$ cat config.mk
export PLATFORM = asap7
export DESIGN_NAME = lif_neuron_array
export DESIGN_NICKNAME = d
export VERILOG_FILES = /design/src/rtl/lif_neuron_array.sv
export SDC_FILE = /design/constraint.sdc
export NUM_CORES = 1
export LEC_CHECK = 0
export ABC_CLOCK_PERIOD_IN_PS = 1183
export BUFFER_PORTS_ARGS = -buffer_cell BUFx2_ASAP7_75t_R
export CAP_MARGIN = 20
export CORE_ASPECT_RATIO = 0.9
export CORE_MARGIN = 1
export CORE_UTILIZATION = 45
export CORNER = TC
export CTS_BUF_LIST = BUFx4_ASAP7_75t_R BUFx8_ASAP7_75t_R BUFx16f_ASAP7_75t_R
export DETAILED_ROUTE_END_ITERATION = 16
export GPL_TIMING_DRIVEN = 0
export PLACE_DENSITY = 0.71
export SKIP_LAST_GASP = 1
export SYNTH_ARGS = -nofsm -noshare
export SYNTH_HDL_FRONTEND = slang
export SYNTH_SLANG_ARGS = --single-unit
export TNS_END_PERCENT = 50
$ cat constraint.sdc
# times in ps, capacitances in fF
create_clock -name clk -period 1183 [get_ports clk]
set_input_delay 118.3 -clock clk [delete_from_list [all_inputs] [get_ports clk]]
set_output_delay 118.3 -clock clk [all_outputs]
set_load 3 [all_outputs]
$ cat src/rtl/lif_neuron_array.sv
// Layer of leaky integrate-and-fire neurons. All neurons share one input spike vector that
// arrives as a byte stream. Per-neuron weights and signs, and the global parameters, are set through a byte-wide register port.
//
// state   | meaning
// COLLECT | accepting input bytes into the frame shift register
// UPDATE  | single cycle: every neuron integrates the assembled frame
module lif_neuron_array #(
  parameter int N_NEURONS  = 4,
  parameter int INPUTS     = 16,
  parameter int U_WIDTH    = 8,
  parameter int REF_WIDTH  = 3,
  parameter int ADDR_WIDTH = 8,
  localparam int SEL_W     = (N_NEURONS > 1) ? $clog2(N_NEURONS) : 1
) (
  input  logic                  clk,
  input  logic                  reset,
  input  logic                  in_valid,
  input  logic [7:0]            in_data,
  output logic                  in_ready,
  input  logic                  cfg_we,
  input  logic [ADDR_WIDTH-1:0] cfg_addr,
  input  logic [7:0]            cfg_data,
  input  logic [SEL_W-1:0]      mon_sel,
  output logic [N_NEURONS-1:0]  spikes,
  output logic                  out_valid,
  output logic [U_WIDTH-1:0]    mon_u
);

  localparam int B  = INPUTS / 8;
  localparam int BW = (B > 1) ? $clog2(B) : 1;
  localparam int PW = $clog2(INPUTS + 1);
  localparam int EW = U_WIDTH + PW + 2;
  localparam int G  = N_NEURONS * 2 * B;
  localparam logic [ADDR_WIDTH-1:0] A_THETA   = ADDR_WIDTH'(G);
  localparam logic [ADDR_WIDTH-1:0] A_SHIFT   = ADDR_WIDTH'(G + 1);
  localparam logic [ADDR_WIDTH-1:0] A_REFRACT = ADDR_WIDTH'(G + 2);
  localparam logic [ADDR_WIDTH-1:0] A_CLEAR   = ADDR_WIDTH'(G + 3);
  localparam logic signed [EW-1:0]  VMAX      = EW'((1 << (U_WIDTH - 1)) - 1);
  localparam logic signed [EW-1:0]  VMIN      = ~VMAX;

  typedef enum logic {COLLECT, UPDATE} state_t;
  state_t state, state_next;

  logic [INPUTS-1:0]         w [N_NEURONS];
  logic [INPUTS-1:0]         s [N_NEURONS];
  logic [7:0]                theta;
  logic [2:0]                shift;
  logic [REF_WIDTH-1:0]      refract;
  logic [INPUTS-1:0]         x;
  logic [BW-1:0]             byte_cnt;
  logic signed [U_WIDTH-1:0] u [N_NEURONS];
  logic [REF_WIDTH-1:0]      rc [N_NEURONS];

  logic                      in_fire, last_byte, clear;
  logic signed [U_WIDTH-1:0] leak [N_NEURONS];
  logic signed [EW-1:0]      syn [N_NEURONS];
  logic signed [EW-1:0]      acc [N_NEURONS];
  logic signed [EW-1:0]      v [N_NEURONS];
  logic signed [EW-1:0]      theta_e;
  logic [N_NEURONS-1:0]      fire;

  function automatic logic [PW-1:0] popcount(input logic [INPUTS-1:0] d);
    logic [PW-1:0] c;
    c = '0;
    for (int i = 0; i < INPUTS; i++) c = c + PW'(d[i]);
    return c;
  endfunction

  assign in_fire   = in_valid && in_ready;
  assign last_byte = (byte_cnt == BW'(B - 1));
  assign clear     = cfg_we && (cfg_addr == A_CLEAR);
  assign theta_e   = EW'(theta);
  assign mon_u     = u[mon_sel];

  always_ff @(posedge clk or posedge reset) begin
    if (reset) state <= COLLECT;
    else       state <= state_next;
  end

  always_comb begin
    state_next = state;
    in_ready   = 1'b0;
    case (state)
      COLLECT: begin
        in_ready = 1'b1;
        if (in_valid && last_byte) state_next = UPDATE;
      end
      UPDATE:  state_next = COLLECT;
      default: state_next = COLLECT;
    endcase
  end

  // First byte of a frame ends up in the MSBs.
  always_ff @(posedge clk or posedge reset) begin
    if (reset) begin
      x        <= '0;
      byte_cnt <= '0;
    end else if (in_fire) begin
      x        <= (x << 8) | INPUTS'(in_data);
      byte_cnt <= last_byte ? '0 : byte_cnt + 1'b1;
    end
  end

  always_ff @(posedge clk or posedge reset) begin
    if (reset) begin
      for (int n = 0; n < N_NEURONS; n++) begin
        w[n] <= '0;
        s[n] <= '0;
      end
      theta   <= 8'd5;
      shift   <= '0;
      refract <= '0;
    end else if (cfg_we) begin
      for (int n = 0; n < N_NEURONS; n++) begin
        for (int j = 0; j < B; j++) begin
          if (cfg_addr == ADDR_WIDTH'(n * 2 * B + j))     w[n][8*j +: 8] <= cfg_data;
          if (cfg_addr == ADDR_WIDTH'(n * 2 * B + B + j)) s[n][8*j +: 8] <= cfg_data;
        end
      end
      if (cfg_addr == A_THETA)   theta   <= cfg_data;
      if (cfg_addr == A_SHIFT)   shift   <= cfg_data[2:0];
      if (cfg_addr == A_REFRACT) refract <= cfg_data[REF_WIDTH-1:0];
    end
  end

  // Wide accumulator keeps u - leak + syn exact before saturating back to U_WIDTH.
  always_comb begin
    for (int n = 0; n < N_NEURONS; n++) begin
      if (shift == 3'd0) leak[n] = '0;
      else               leak[n] = u[n] >>> shift;
      syn[n] = '0;
      if (rc[n] == '0)
        syn[n] = EW'(popcount(x & w[n] & ~s[n])) - EW'(popcount(x & w[n] & s[n]));
      acc[n] = EW'(u[n]) - EW'(leak[n]) + syn[n];
      if (acc[n] > VMAX)      v[n] = VMAX;
      else if (acc[n] < VMIN) v[n] = VMIN;
      else                    v[n] = acc[n];
      fire[n] = (rc[n] == '0) && (v[n] >= theta_e);
    end
  end

  // A CLEAR landing in the UPDATE cycle overrides the membrane update but not the spike output.
  always_ff @(posedge clk or posedge reset) begin
    if (reset) begin
      for (int n = 0; n < N_NEURONS; n++) begin
        u[n]  <= '0;
        rc[n] <= '0;
      end
      spikes    <= '0;
      out_valid <= 1'b0;
    end else begin
      out_valid <= (state == UPDATE);
      if (state == UPDATE) spikes <= fire;
      for (int n = 0; n < N_NEURONS; n++) begin
        if (clear) begin
          u[n]  <= '0;
          rc[n] <= '0;
        end else if (state == UPDATE) begin
          if (fire[n]) begin
            u[n]  <= U_WIDTH'(v[n] - theta_e);
            rc[n] <= refract;
          end else begin
            u[n] <= U_WIDTH'(v[n]);
            if (rc[n] != '0) rc[n] <= rc[n] - 1'b1;
          end
        end
      end
    end
  end

endmodule

* Word level (Yosys, flattened, before mapping) *
Index checks and enable logic that the tools add are counted.

word-level totals
  flip-flop bits (word level) = 209
  input port bits = 30
  logic and storage cells = 324
  output and inout port bits = 14

cells by class
  equal/unequal tests = 19
  bitwise logic cells = 19
  reduce and logical (&&, ||, !) cells = 45
  muxes and demuxes = 51
  add/subtract/negate cells = 141
  order comparisons = 13
  shift-type cells = 4

operators with widths
  kind                                                         number
  adder 5 x 1 -> 5 bit                                         88
  AND 16 bit                                                   12
  two-way mux 15 bit                                           12
  two-way mux 8 bit                                            18
  == test 8 x 4 -> 1 bit, second input constant                8
  NOT 16 bit                                                   4
  adder 9 x 15 -> 15 bit                                       4
  greater-or-equal comparator 15 x 9 -> 1 bit                  4
  > comparator 15 x 8 -> 1 bit, second input constant          4
  less-than comparator 15 x 8 -> 1 bit, second input constant  4
  two-way mux 3 bit                                            16
  AND reduction 2 bit                                          23
  adder 4 x 1 -> 5 bit                                         8
  subtractor 8 x 8 -> 9 bit                                    4
  adder 3 x 1 -> 4 bit                                         8
  == test 8 x 3 -> 1 bit, second input constant                4
  == test 8 x 5 -> 1 bit, second input constant                4
  >>> shifter 8 x 3 -> 8 bit                                   4
  subtractor 8 bit                                             4
  adder 2 x 1 -> 3 bit                                         8
  nonzero test 3 bit                                           8
  subtractor 5 x 5 -> 6 bit                                    4
  adder 1 x 1 -> 2 bit                                         8
  binary-select mux 8 bit (select 2 bit)                       1
  other kinds (14)                                             30

* Longest topological paths before layout *
Gate-level depths: netlist of run 1.

  word-level depth = 28
  gate-level depth with buffers = 41
  mapped depth without buffers = 40

* Least setup slack after synthesis of run 1 *
No wires, ideal clock.

  path kind = register -> register
  from = reg x[1]
  to = reg u[30] in the netlist's numbering
  period minus slack after synthesis = 1346.9 ps
  library setup time = 18.8 ps
  arrival time = 1328.1 ps
  cell stages (with the launch flop) = 40
  buffers on the path = 1
  required time = 1164.2 ps
  slack = -163.9 ps
  cells stage by stage = DFFASRHQNx1 INVx1 AND3x1 FAx1 INVx1 FAx1 INVx1 FAx1 INVx1 FAx1 INVx1 FAx1 INVx1 FAx1 INVx1 NAND2x1 FAx1 AND2x2 [4 not listed] FAx1 MAJx2 MAJx2 INVx1 AND3x1 OA33x2 BUFx2 NOR2x1 FAx1 OR2x2 OA31x2 AO31x2 MAJx2 MAJx2 XNOR2x2 AOI21x1 OA21x2 OA21x2

on the way
  word-level cells in the longest chain between the ends = 28
  elaborated cells on any way between the ends = 46
  classes of those cells = add/sub: 33; order compare: 3; mux: 6; bitwise: 3; reduce/logical: 1

ends and longest elaborated chain
  element                                      RTL line  text
  start: declaration                           49        logic [INPUTS-1:0] x;
  start signal: assignment                     99        x <= (x << 8) | INPUTS'(in_data);
  AND 16 bit *                                 133       syn[n] = EW'(popcount(x & w[n] & ~s[n])) - EW'(popcount(x & w[n] & s[n]));
  AND 16 bit                                   133
  adder 1 x 1 -> 2 bit                         65        for (int i = 0; i < INPUTS; i++) c = c + PW'(d[i]);
  adder 2 x 1 -> 3 bit                         65
  adder 3 x 1 -> 4 bit                         65
  adder 4 x 1 -> 5 bit                         65
  adder 5 x 1 -> 5 bit (11 in a row)           65
  subtractor 5 x 5 -> 6 bit *                  133
  [2 not listed]                               --
  less-than comparator 15 x 8 -> 1 bit         136       else if (acc[n] < VMIN) v[n] = VMIN;
  two-way mux 15 bit                           136
  two-way mux 15 bit *                         135       if (acc[n] > VMAX) v[n] = VMAX;
  greater-or-equal comparator 15 x 9 -> 1 bit  138       fire[n] = (rc[n] == '0) && (v[n] >= theta_e);
  logical AND 1 bit                            138
  two-way mux 8 bit *                          159       if (fire[n]) begin
  two-way mux 8 bit *                          158       end else if (state == UPDATE) begin
  two-way mux 8 bit *                          155       if (clear) begin
  end signal: indexed assignment               160       u[n] <= U_WIDTH'(v[n] - theta_e);
  end signal: indexed assignment               163       u[n] <= U_WIDTH'(v[n]);
  end: declaration                             51        logic signed [U_WIDTH-1:0] u [N_NEURONS];

Every way passes the cells marked *; elsewhere a longest branch is shown, timed or not. The select of a mux whose other input is x is not followed.
A chain may end at the register's enable or synchronous reset.

* Final worst setup path of run 1 *
  from = reg x[10]
  to = reg u[30] in the netlist's numbering

on the way
  word-level cells in the longest chain between the ends = 19
  elaborated cells on any way between the ends = 28
  classes of those cells = add/sub: 15; order compare: 3; mux: 6; bitwise: 3; reduce/logical: 1

ends and longest elaborated chain
  element                                      RTL line  text
  AND 16 bit *                                 133
  AND 16 bit                                   133
  adder 5 x 1 -> 5 bit (6 in a row)            65
  subtractor 5 x 5 -> 6 bit *                  133
  two-way mux 15 bit *                         132       if (rc[n] == '0)
  adder 9 x 15 -> 15 bit *                     134       acc[n] = EW'(u[n]) - EW'(leak[n]) + syn[n];
  less-than comparator 15 x 8 -> 1 bit         136
  two-way mux 15 bit                           136
  two-way mux 15 bit *                         135
  greater-or-equal comparator 15 x 9 -> 1 bit  138
  logical AND 1 bit                            138
  two-way mux 8 bit *                          159
  two-way mux 8 bit *                          158
  two-way mux 8 bit *                          155

Marked as above.

==> results.yml, run 1 <==
critical_path:
  max_stage_delay_ps: 72
  crit_path_top_delay_cell: "FAx1"
  critPathMaxFanout: 7
  worstReg2RegStart: "x[10]"
  path_class: "reg -> reg"
  startpoint_type: "flip-flop"
  r2r_cells: 39
  crit_top_cell: "FAx1"
  cp-end-kind: "flip-flop"
  startpoint: "x[10]"
  worst_ep_arrival_time_ps: 1486
  critPathRequiredTime_ps: 1248
clock_network:
  cts_buffers: 14
  htree_levels: 1
  ctsHoldBuffers: 0
  cts_tree: "built"
  cts_root_buf: "BUFx8"
  clk_latency_ps: 91
  path_clk_slew_ps: 19
  clk_path_buf_depth: 3
  clock-sinks: 209
final_layout:
  diodes: 0
  final_cells: 2811
  final_nets: 2762
  drive_gt1_frac: 0.369
  area_growth_pct: 15.1
  final_common_cell: "INVx1"
  mostFrequentLayoutCells: "INVx1 (337), NAND2x1 (222), DFFASRHQNx1 (209), TIEHIx1 (209), OA21x2 (201)"
timing:
  timing.hold.ws_ps: 39.6
  rsz0062_at_grt: "yes"
  min_period_ps: 1421
  finalClockSkew_ps: 12.6
  slew_violations: 0
  max_freq_ghz: 0.704
  worst_slack_ps: -238
  finalSetupViolations: 45
  hold_violations: 0
  worstMarginPinSlew_ps: 121
  period_share: 1.20
  slew_headroom: 0.622
synthesis:
  synth_largest_area_cell: "DFFASRHQNx1"
  seq_area_frac_synth: 0.286
  ys_ff_latch: 209
  syn_avg_cell_area_um2: 0.127
  synth_cell_types: 53
  synth_top_area_share: 0.286
  synth_area_leaders: "DFFASRHQNx1 (29%), FAx1 (11%), OA21x2 (7.4%)"
  yosys_most_used_dff: "DFFASRHQNx1"
  netlist_area_um2: 277
  ys_async_sr_fraction: 1.00
  synth_warnings: 1
  synthCells: 2177
die:
  placeableCoreArea_um2: 606
  fp-row-count: 86
  io_pins: 44
  die_w_um: 28.1
  dieHeight_um: 25.5
  initial_core_util: 0.457
  dieArea_um2: 718
run:
  maxCapViolations: 0
global_routing:
  grt_pass1_vias: 19200
  grt_pass1_wl_um: 11300
  grt_use_total: 0.127
  grt_overflow: 0
  grt_max_degree: 55
placed_design:
  io_buffer_count: 37
  place_congestion: 0.641
  dp_hpwl_um: 5620
  place_worst_setup_slack_ps: -286
  post-place-cells: 2642
routing:
  drt_first_pass_iters: 6
  route.detailed.drc: 0
  drt-total-wl_um: 7750
  vias_per_cell: 7.84
  antenna_left: 0
  vias: 22000
  avgRoutedWirePerCell_um: 2.76
  drtIter0Drc: 521
status:
  status: "complete, but fails checks"
  violations: "negative setup slack"
hold_path:
  hp-class: "in -> async"
[cell type report]
class / instances / area (um2)
fill: 3005 / 287
multi-input combinational: 1496 / 174
sequential: 209 / 79.2
timing repair buffer: 192 / 19.1
inverter: 346 / 15.4
buffer: 120 / 9.65
tie: 209 / 9.14
tap: 216 / 6.30
clock buffer: 17 / 4.58
clock inverter: 6 / 0.919
[critical path, delay by kind of cell (launching register included)]
| kind | cells | cell delay (ps) |
|---|---|---|
| adders and majority gates | 17 | 779 |
| and+or+nand+nor | 6 | 157 |
| buffers and inverters | 7 | 140 |
| AOI/OAI and AO/OA | 6 | 134 |
| xor gates and xnor gates | 3 | 113 |
| DFF | 1 | 66 |
[per-layer routing]
layer / part of all wire / track usage / routed length (um)
M2: 0.31 / 0.288 / 2400
M3: 0.51 / 0.274 / 3950
M4: 0.16 / 0.0376 / 1220
M5: 0.022 / 0.0169 / 167
M6: 0.0010 / 0 / 8
M7: 0 / 0 / 0
[flip-flops by register name (all words and copies together), names as in the netlist]
register,flops
out_valid,1
refract,3
state,1
s,64
spikes,4
rc,12
w,64
theta,8
shift,3
byte_cnt,1
x,16
u,32
[worst paths after layout]
| path | slack [ps] | endpoint |
|---|---|---|
| worst max register to register | -238 | u[30] |
| min in group clk | 50 | x[1] |
| max in group asynchronous | 961 | theta[0] |
| worst min register to register | 61 | state |
| worst min-delay path | 40 | s[51] |
| worst max-delay path | -238 | u[30] |
[synth_stat cells, drive strengths merged, types with 3 or more instances]
cell / instances
AO22: 8
AOI211: 12
NOR2: 53
OA211: 58
XNOR2: 80
OA21: 201
OR3: 142
XOR2: 25
NAND3: 6
AND3: 91
OA31: 5
OAI21: 18
BUF: 125
NAND2: 228
MAJ: 47
OAI22: 3
FA: 144
AO21: 101
OR2: 60
AOI21: 21
AO31: 10
DFFASRHQN: 209
AND2: 77
AOI221: 3
OR4: 25
AND4: 17
AO211: 5
NOR3: 11
OA33: 3
INV: 346
AO221: 8
OA22: 7
AO32: 8
OR5: 4
OA222: 5
OA221: 4
[what timing repair did]
action	4_1_cts	5_1_grt
gates resized for setup	43	17
setup buffers	121	31
setup endpoints to repair	45	45
pin swaps	140	116
gates cloned	2	0
[kinds of logic (layout without fill, tap and decap cells)]
family	count (synthesis)	in the layout	share of synthesized area
adders and majority gates	191	191	0.128
buffers and inverters	471	681	0.0893
xor gates and xnor gates	105	105	0.0612
and+or+nand+nor	716	716	0.234
AOI/OAI and AO/OA	484	484	0.200
DFF	209	209	0.286
other	1	209	0.000158
[per-stage QoR]
step                 util  instance area (um2)  TNS (ps)
global route        0.526                  319    -10713
detailed placement  0.492                  298     -9495
finish              0.526                  319     -8546
CTS                 0.521                  316     -8185
floorplan               -                  287     -3456
global placement    0.489                  296     -8827
Power of run 1 is not shown: default switching activity piles up to over one toggle a cycle in this logic, so the estimate is an artifact.
==> run 2: changes to the inputs <==
Settings changed: ABC_AREA set to 1.
==> results.yml, run 2 <==
status:
  status: "complete, but fails checks"
  violations: "negative setup slack"
routing:
  antenna_left: 0
  avgRoutedWirePerCell_um: 2.42
  route.detailed.drc: 0
  vias_per_cell: 7.21
  drtIter0Drc: 574
  drt-total-wl_um: 7340
  drt_first_pass_iters: 4
  vias: 21900
timing:
  slew_headroom: 0.507
  finalClockSkew_ps: 14.0
  worst_slack_ps: -123
  hold_violations: 0
  rsz0062_at_grt: "yes"
  max_freq_ghz: 0.766
  slew_violations: 0
  timing.hold.ws_ps: 48.6
  min_period_ps: 1306
  period_share: 1.10
  worstMarginPinSlew_ps: 158
  setup-tns-final_ps: -4402
  finalSetupViolations: 44
final_layout:
  mostFrequentLayoutCells: "INVx1 (430), NOR2x1 (263), AO21x1 (254), DFFASRHQNx1 (209), TIEHIx1 (209)"
  top_regs: "s x64, w x64, u x32"
  area_growth_pct: 16.2
  final_common_cell: "INVx1"
  drive_gt1_frac: 0.222
  final_nets: 2982
  fin_area_um2: 328
  diodes: 0
critical_path:
  critPathMaxFanout: 6
  r2r_setup_slack_ps: -123
  worstReg2RegStart: "x[12]"
  crit_top_cell: "FAx1"
  crit_path_top_delay_cell: "DFFASRHQNx1"
  cp-end-kind: "flip-flop"
  path_class: "reg -> reg"
  critPathRequiredTime_ps: 1239
  worst_ep_arrival_time_ps: 1362
  startpoint_type: "flip-flop"
  startpoint: "x[12]"
  max_stage_delay_ps: 73
synthesis:
  synth_area_leaders: "DFFASRHQNx1 (28%), FAx1 (10%), NOR2x1 (8.5%)"
  synth_largest_area_cell: "DFFASRHQNx1"
  synth_cell_types: 38
  ys_ff_latch: 209
  netlist_area_um2: 283
  yosys.cell_count.top_type: "INVx1"
  ys_top_cells_by_count: "INVx1 (459), NOR2x1 (275), AO21x1 (256)"
  synth_top_area_share: 0.280
  synth_warnings: 1
  yosys_most_used_dff: "DFFASRHQNx1"
  synthCells: 2355
  ys_async_sr_fraction: 1.00
  seq_area_frac_synth: 0.280
  syn_avg_cell_area_um2: 0.120
die:
  die_w_um: 28.4
  fp-row-count: 87
  io_pins: 44
  placeableCoreArea_um2: 619
  dieArea_um2: 733
  initial_core_util: 0.457
  dieHeight_um: 25.8
placed_design:
  place_congestion: 0.617
  io_buffer_count: 38
  dpl_cell_area_um2: 303
  dp_hpwl_um: 5620
  place_worst_setup_slack_ps: -240
global_routing:
  grt_overflow: 0
  grt_max_degree: 61
  grt_pass1_vias: 19700
  grt_pass1_wl_um: 11100
  grt_use_total: 0.120
clock_network:
  clock-sinks: 209
  clk_latency_ps: 90
  path_clk_slew_ps: 24
  clk_path_buf_depth: 3
  cts_root_buf: "BUFx8"
  cts_tree: "built"
  cts_buffers: 14
  htree_levels: 1
hold_path:
  min_from: "in_data[7]"
  hp-class: "in -> reg"
run:
  maxCapViolations: 0
run 2: cell types whose count changed after synthesis, sizes merged, moves of 56 or more:
cell and change:
AO21 +155, AOI21 +80, INV +121, NAND2 -56
NOR2 +232, OA21 -157, OAI21 +143, OR3 -71
XNOR2 -59
run 2: repair_timing:
| item | CTS | global route |
|---|---|---|
| hold buffers | 0 | 0 |
| gates resized for setup | 58 | 16 |
| endpoints found under the setup margin | 44 | 44 |
| setup buffers | 140 | 43 |
| gates cloned | 3 | 2 |
| pin swaps | 147 | 42 |
run 2: final timing paths:
path	end	depth (start not counted)
max in group asynchronous	theta[2]	3
min in group asynchronous	s[59]	2
max	u[25]	38
min reg2reg	rc[2]	1
min	x[7]	2
max reg2reg	u[25]	38
run 2: worst max-delay path, delay by kind of cell (launching register included):
family / cells / cell delay (ps)
DFF: 1 / 73
AOI/OAI and AO/OA: 7 / 132
buffers and inverters: 11 / 217
adders and majority gates: 13 / 631
and+or+nand+nor: 7 / 212
run 2: area by class of cell:
type	count	area (um2)
flip-flops and latches	209	79.2
fillers	3116	291
repair buffers	228	21.8
repair inverters	1	0.0583
well taps	218	6.36
tie cells	209	9.14
clock inverters	7	1.09
clock buffers	15	4.23
plain buffers	90	7.12
multi-input cells	1588	178
inverters	467	21.2
run 2: cells by family (layout without fill, tap and decap cells):
group | Yosys count | count (layout) | synth area share
XOR/XNOR | 85 | 85 | 0.0482
buffers and inverters | 557 | 808 | 0.0971
flip-flops | 209 | 209 | 0.280
adder cells (fa/ha/maj) | 148 | 148 | 0.106
AND/OR/NAND/NOR | 751 | 751 | 0.245
AO/OA/AOI/OAI | 604 | 604 | 0.224
other | 1 | 209 | 0.000155
run 2: routing by layer:
metal,vias up,GRT usage,wire (um)
M1,7818,-,-
M2,12300,0.291,2480
M3,1651,0.255,3790
M4,91,0.0242,950
M5,2,0.0128,116
M6,0,0,0
M7,-,0,0
run 2: per-stage QoR:
step / utilization / instances
finish: 0.531 / 3032
CTS: 0.523 / 2987
floorplan: - / 2563
global placement: 0.487 / 2819
detailed placement: 0.490 / 2822
global route: 0.531 / 3032
Power of run 2 is left out for the same reason.
==> run 3: changes to the inputs <==
Settings changed: CTS_CLUSTER_DIAMETER set to 25, RECOVER_POWER set to 100.
==> results.yml, run 3 (synthesis results as in run 2) <==
hold_path:
  min_from: "in_data[7]"
  hold_depth: 2
  hp-class: "in -> reg"
  hold_end: "x[7]"
critical_path:
  startpoint_type: "flip-flop"
  worstReg2RegStart: "x[12]"
  r2r_setup_slack_ps: -124
  max_stage_delay_ps: 73
  cp-end-kind: "flip-flop"
  worst_ep_arrival_time_ps: 1363
  critPathMaxFanout: 6
  crit_top_cell: "FAx1"
  crit_path_top_delay_cell: "DFFASRHQNx1"
  r2r_cells: 38
  r2r-end: "u[25]"
  path_class: "reg -> reg"
  critPathRequiredTime_ps: 1239
timing:
  rsz0062_at_grt: "yes"
  finalSetupViolations: 44
  period_share: 1.11
  max_freq_ghz: 0.765
  slew_violations: 52
  worst_slack_ps: -124
  worstMarginPinSlew_ps: 452
  finalClockSkew_ps: 14.5
  hold_violations: 0
  slew_headroom: -0.414
  timing.hold.ws_ps: 48.3
  min_period_ps: 1307
status:
  violations: "max-capacitance violations, max-slew violations, negative setup slack"
  status: "complete, but fails checks"
final_layout:
  diodes: 0
  area_growth_pct: 15.8
  finish.utilization: 0.529
  final_common_cell: "INVx1"
  drive_gt1_frac: 0.221
  fin_area_um2: 327
  top_regs: "s x64, w x64, u x32"
  nFillCells: 3122
  final_nets: 2982
  mostFrequentLayoutCells: "INVx1 (431), NOR2x1 (263), AO21x1 (254), DFFASRHQNx1 (209), TIEHIx1 (209)"
clock_network:
  cts_root_buf: "BUFx8"
  cts_tree: "built"
  path_clk_slew_ps: 24
  ctsHoldBuffers: 0
  cts_buffers: 14
  htree_levels: 1
  clock-sinks: 209
  clk_path_buf_depth: 3
  clk_latency_ps: 91
placed_design:
  dp_hpwl_um: 5620
  place_worst_setup_slack_ps: -240
  io_buffer_count: 38
  place_congestion: 0.617
  dpl_cell_area_um2: 303
die:
  dieHeight_um: 25.8
  placeableCoreArea_um2: 619
  die_w_um: 28.4
  dieArea_um2: 733
  fp-row-count: 87
  io_pins: 44
  initial_core_util: 0.457
run:
  maxCapViolations: 1
routing:
  wl_m4_um: 944
  m2_length_um: 2490
  vias_per_cell: 7.23
  drtIter0Drc: 510
  avgRoutedWirePerCell_um: 2.42
  vias: 21900
  drt_first_pass_iters: 4
  route.detailed.drc: 0
  drt-total-wl_um: 7350
  antenna_left: 0
  dr_wl_m3_um: 3790
global_routing:
  grt_use_total: 0.120
  grt_pass1_wl_um: 11100
  grt_overflow: 0
  grt_pass1_vias: 19700
  grt_max_degree: 61
## run 3: metrics by stage
step                std cells  TNS, ps
floorplan                2563    -1673
global placement         2819    -7478
detailed placement       2822    -8210
CTS                      2987    -4199
global route             3032    -6859
finish                   3032    -4377
## run 3: cell type report
class                           instances  area (um2)  area share
Sequential cell                       209        79.2       0.242
Tap cell                              218        6.36      0.0194
Timing Repair Buffer                  228        20.7      0.0632
Timing Repair inverter                  1      0.0583    0.000178
Clock inverter                          7        1.09     0.00334
Inverter                              467        21.1      0.0645
Tie cell                              209        9.14      0.0279
Clock buffer                           15        4.23      0.0129
Buffer                                 90        7.12      0.0217
Multi-Input combinational cell       1588         178       0.545
## run 3: timing repair
item,CTS,global route
setup endpoints to repair,44,44
pin swaps,147,42
setup buffers,140,43
resized for setup,58,16
cloned,3,2
## run 3: worst max-delay path by stage
stage,start,to,cells after the start
5_1_grt,x[14],u[25],38
2_1_floorplan,x[11],u[30],40
6_report,x[12],u[25],38
4_1_cts,x[2],rc[6],39
3_5_place_dp,x[1],rc[9],35
3_3_place_gp,x[1],rc[9],41
## run 3: routing by layer
metal | up-vias | share of wire | global-route usage
M6 | 0 | 0 | 0
M3 | 1660 | 0.52 | 0.255
M1 | 7816 | - | -
M2 | 12400 | 0.34 | 0.291
M7 | - | 0 | 0
M5 | 2 | 0.016 | 0.0128
M4 | 98 | 0.13 | 0.0242
## run 3: worst max-delay path, delay by kind of cell (launching register included)
family	cells	cell delay (ps)
AO/OA/AOI/OAI	7	132
buffers and inverters	11	217
flip-flops	1	73
adder cells (fa/ha/maj)	13	632
AND/OR/NAND/NOR	7	212
Power of run 3 is left out for the same reason.
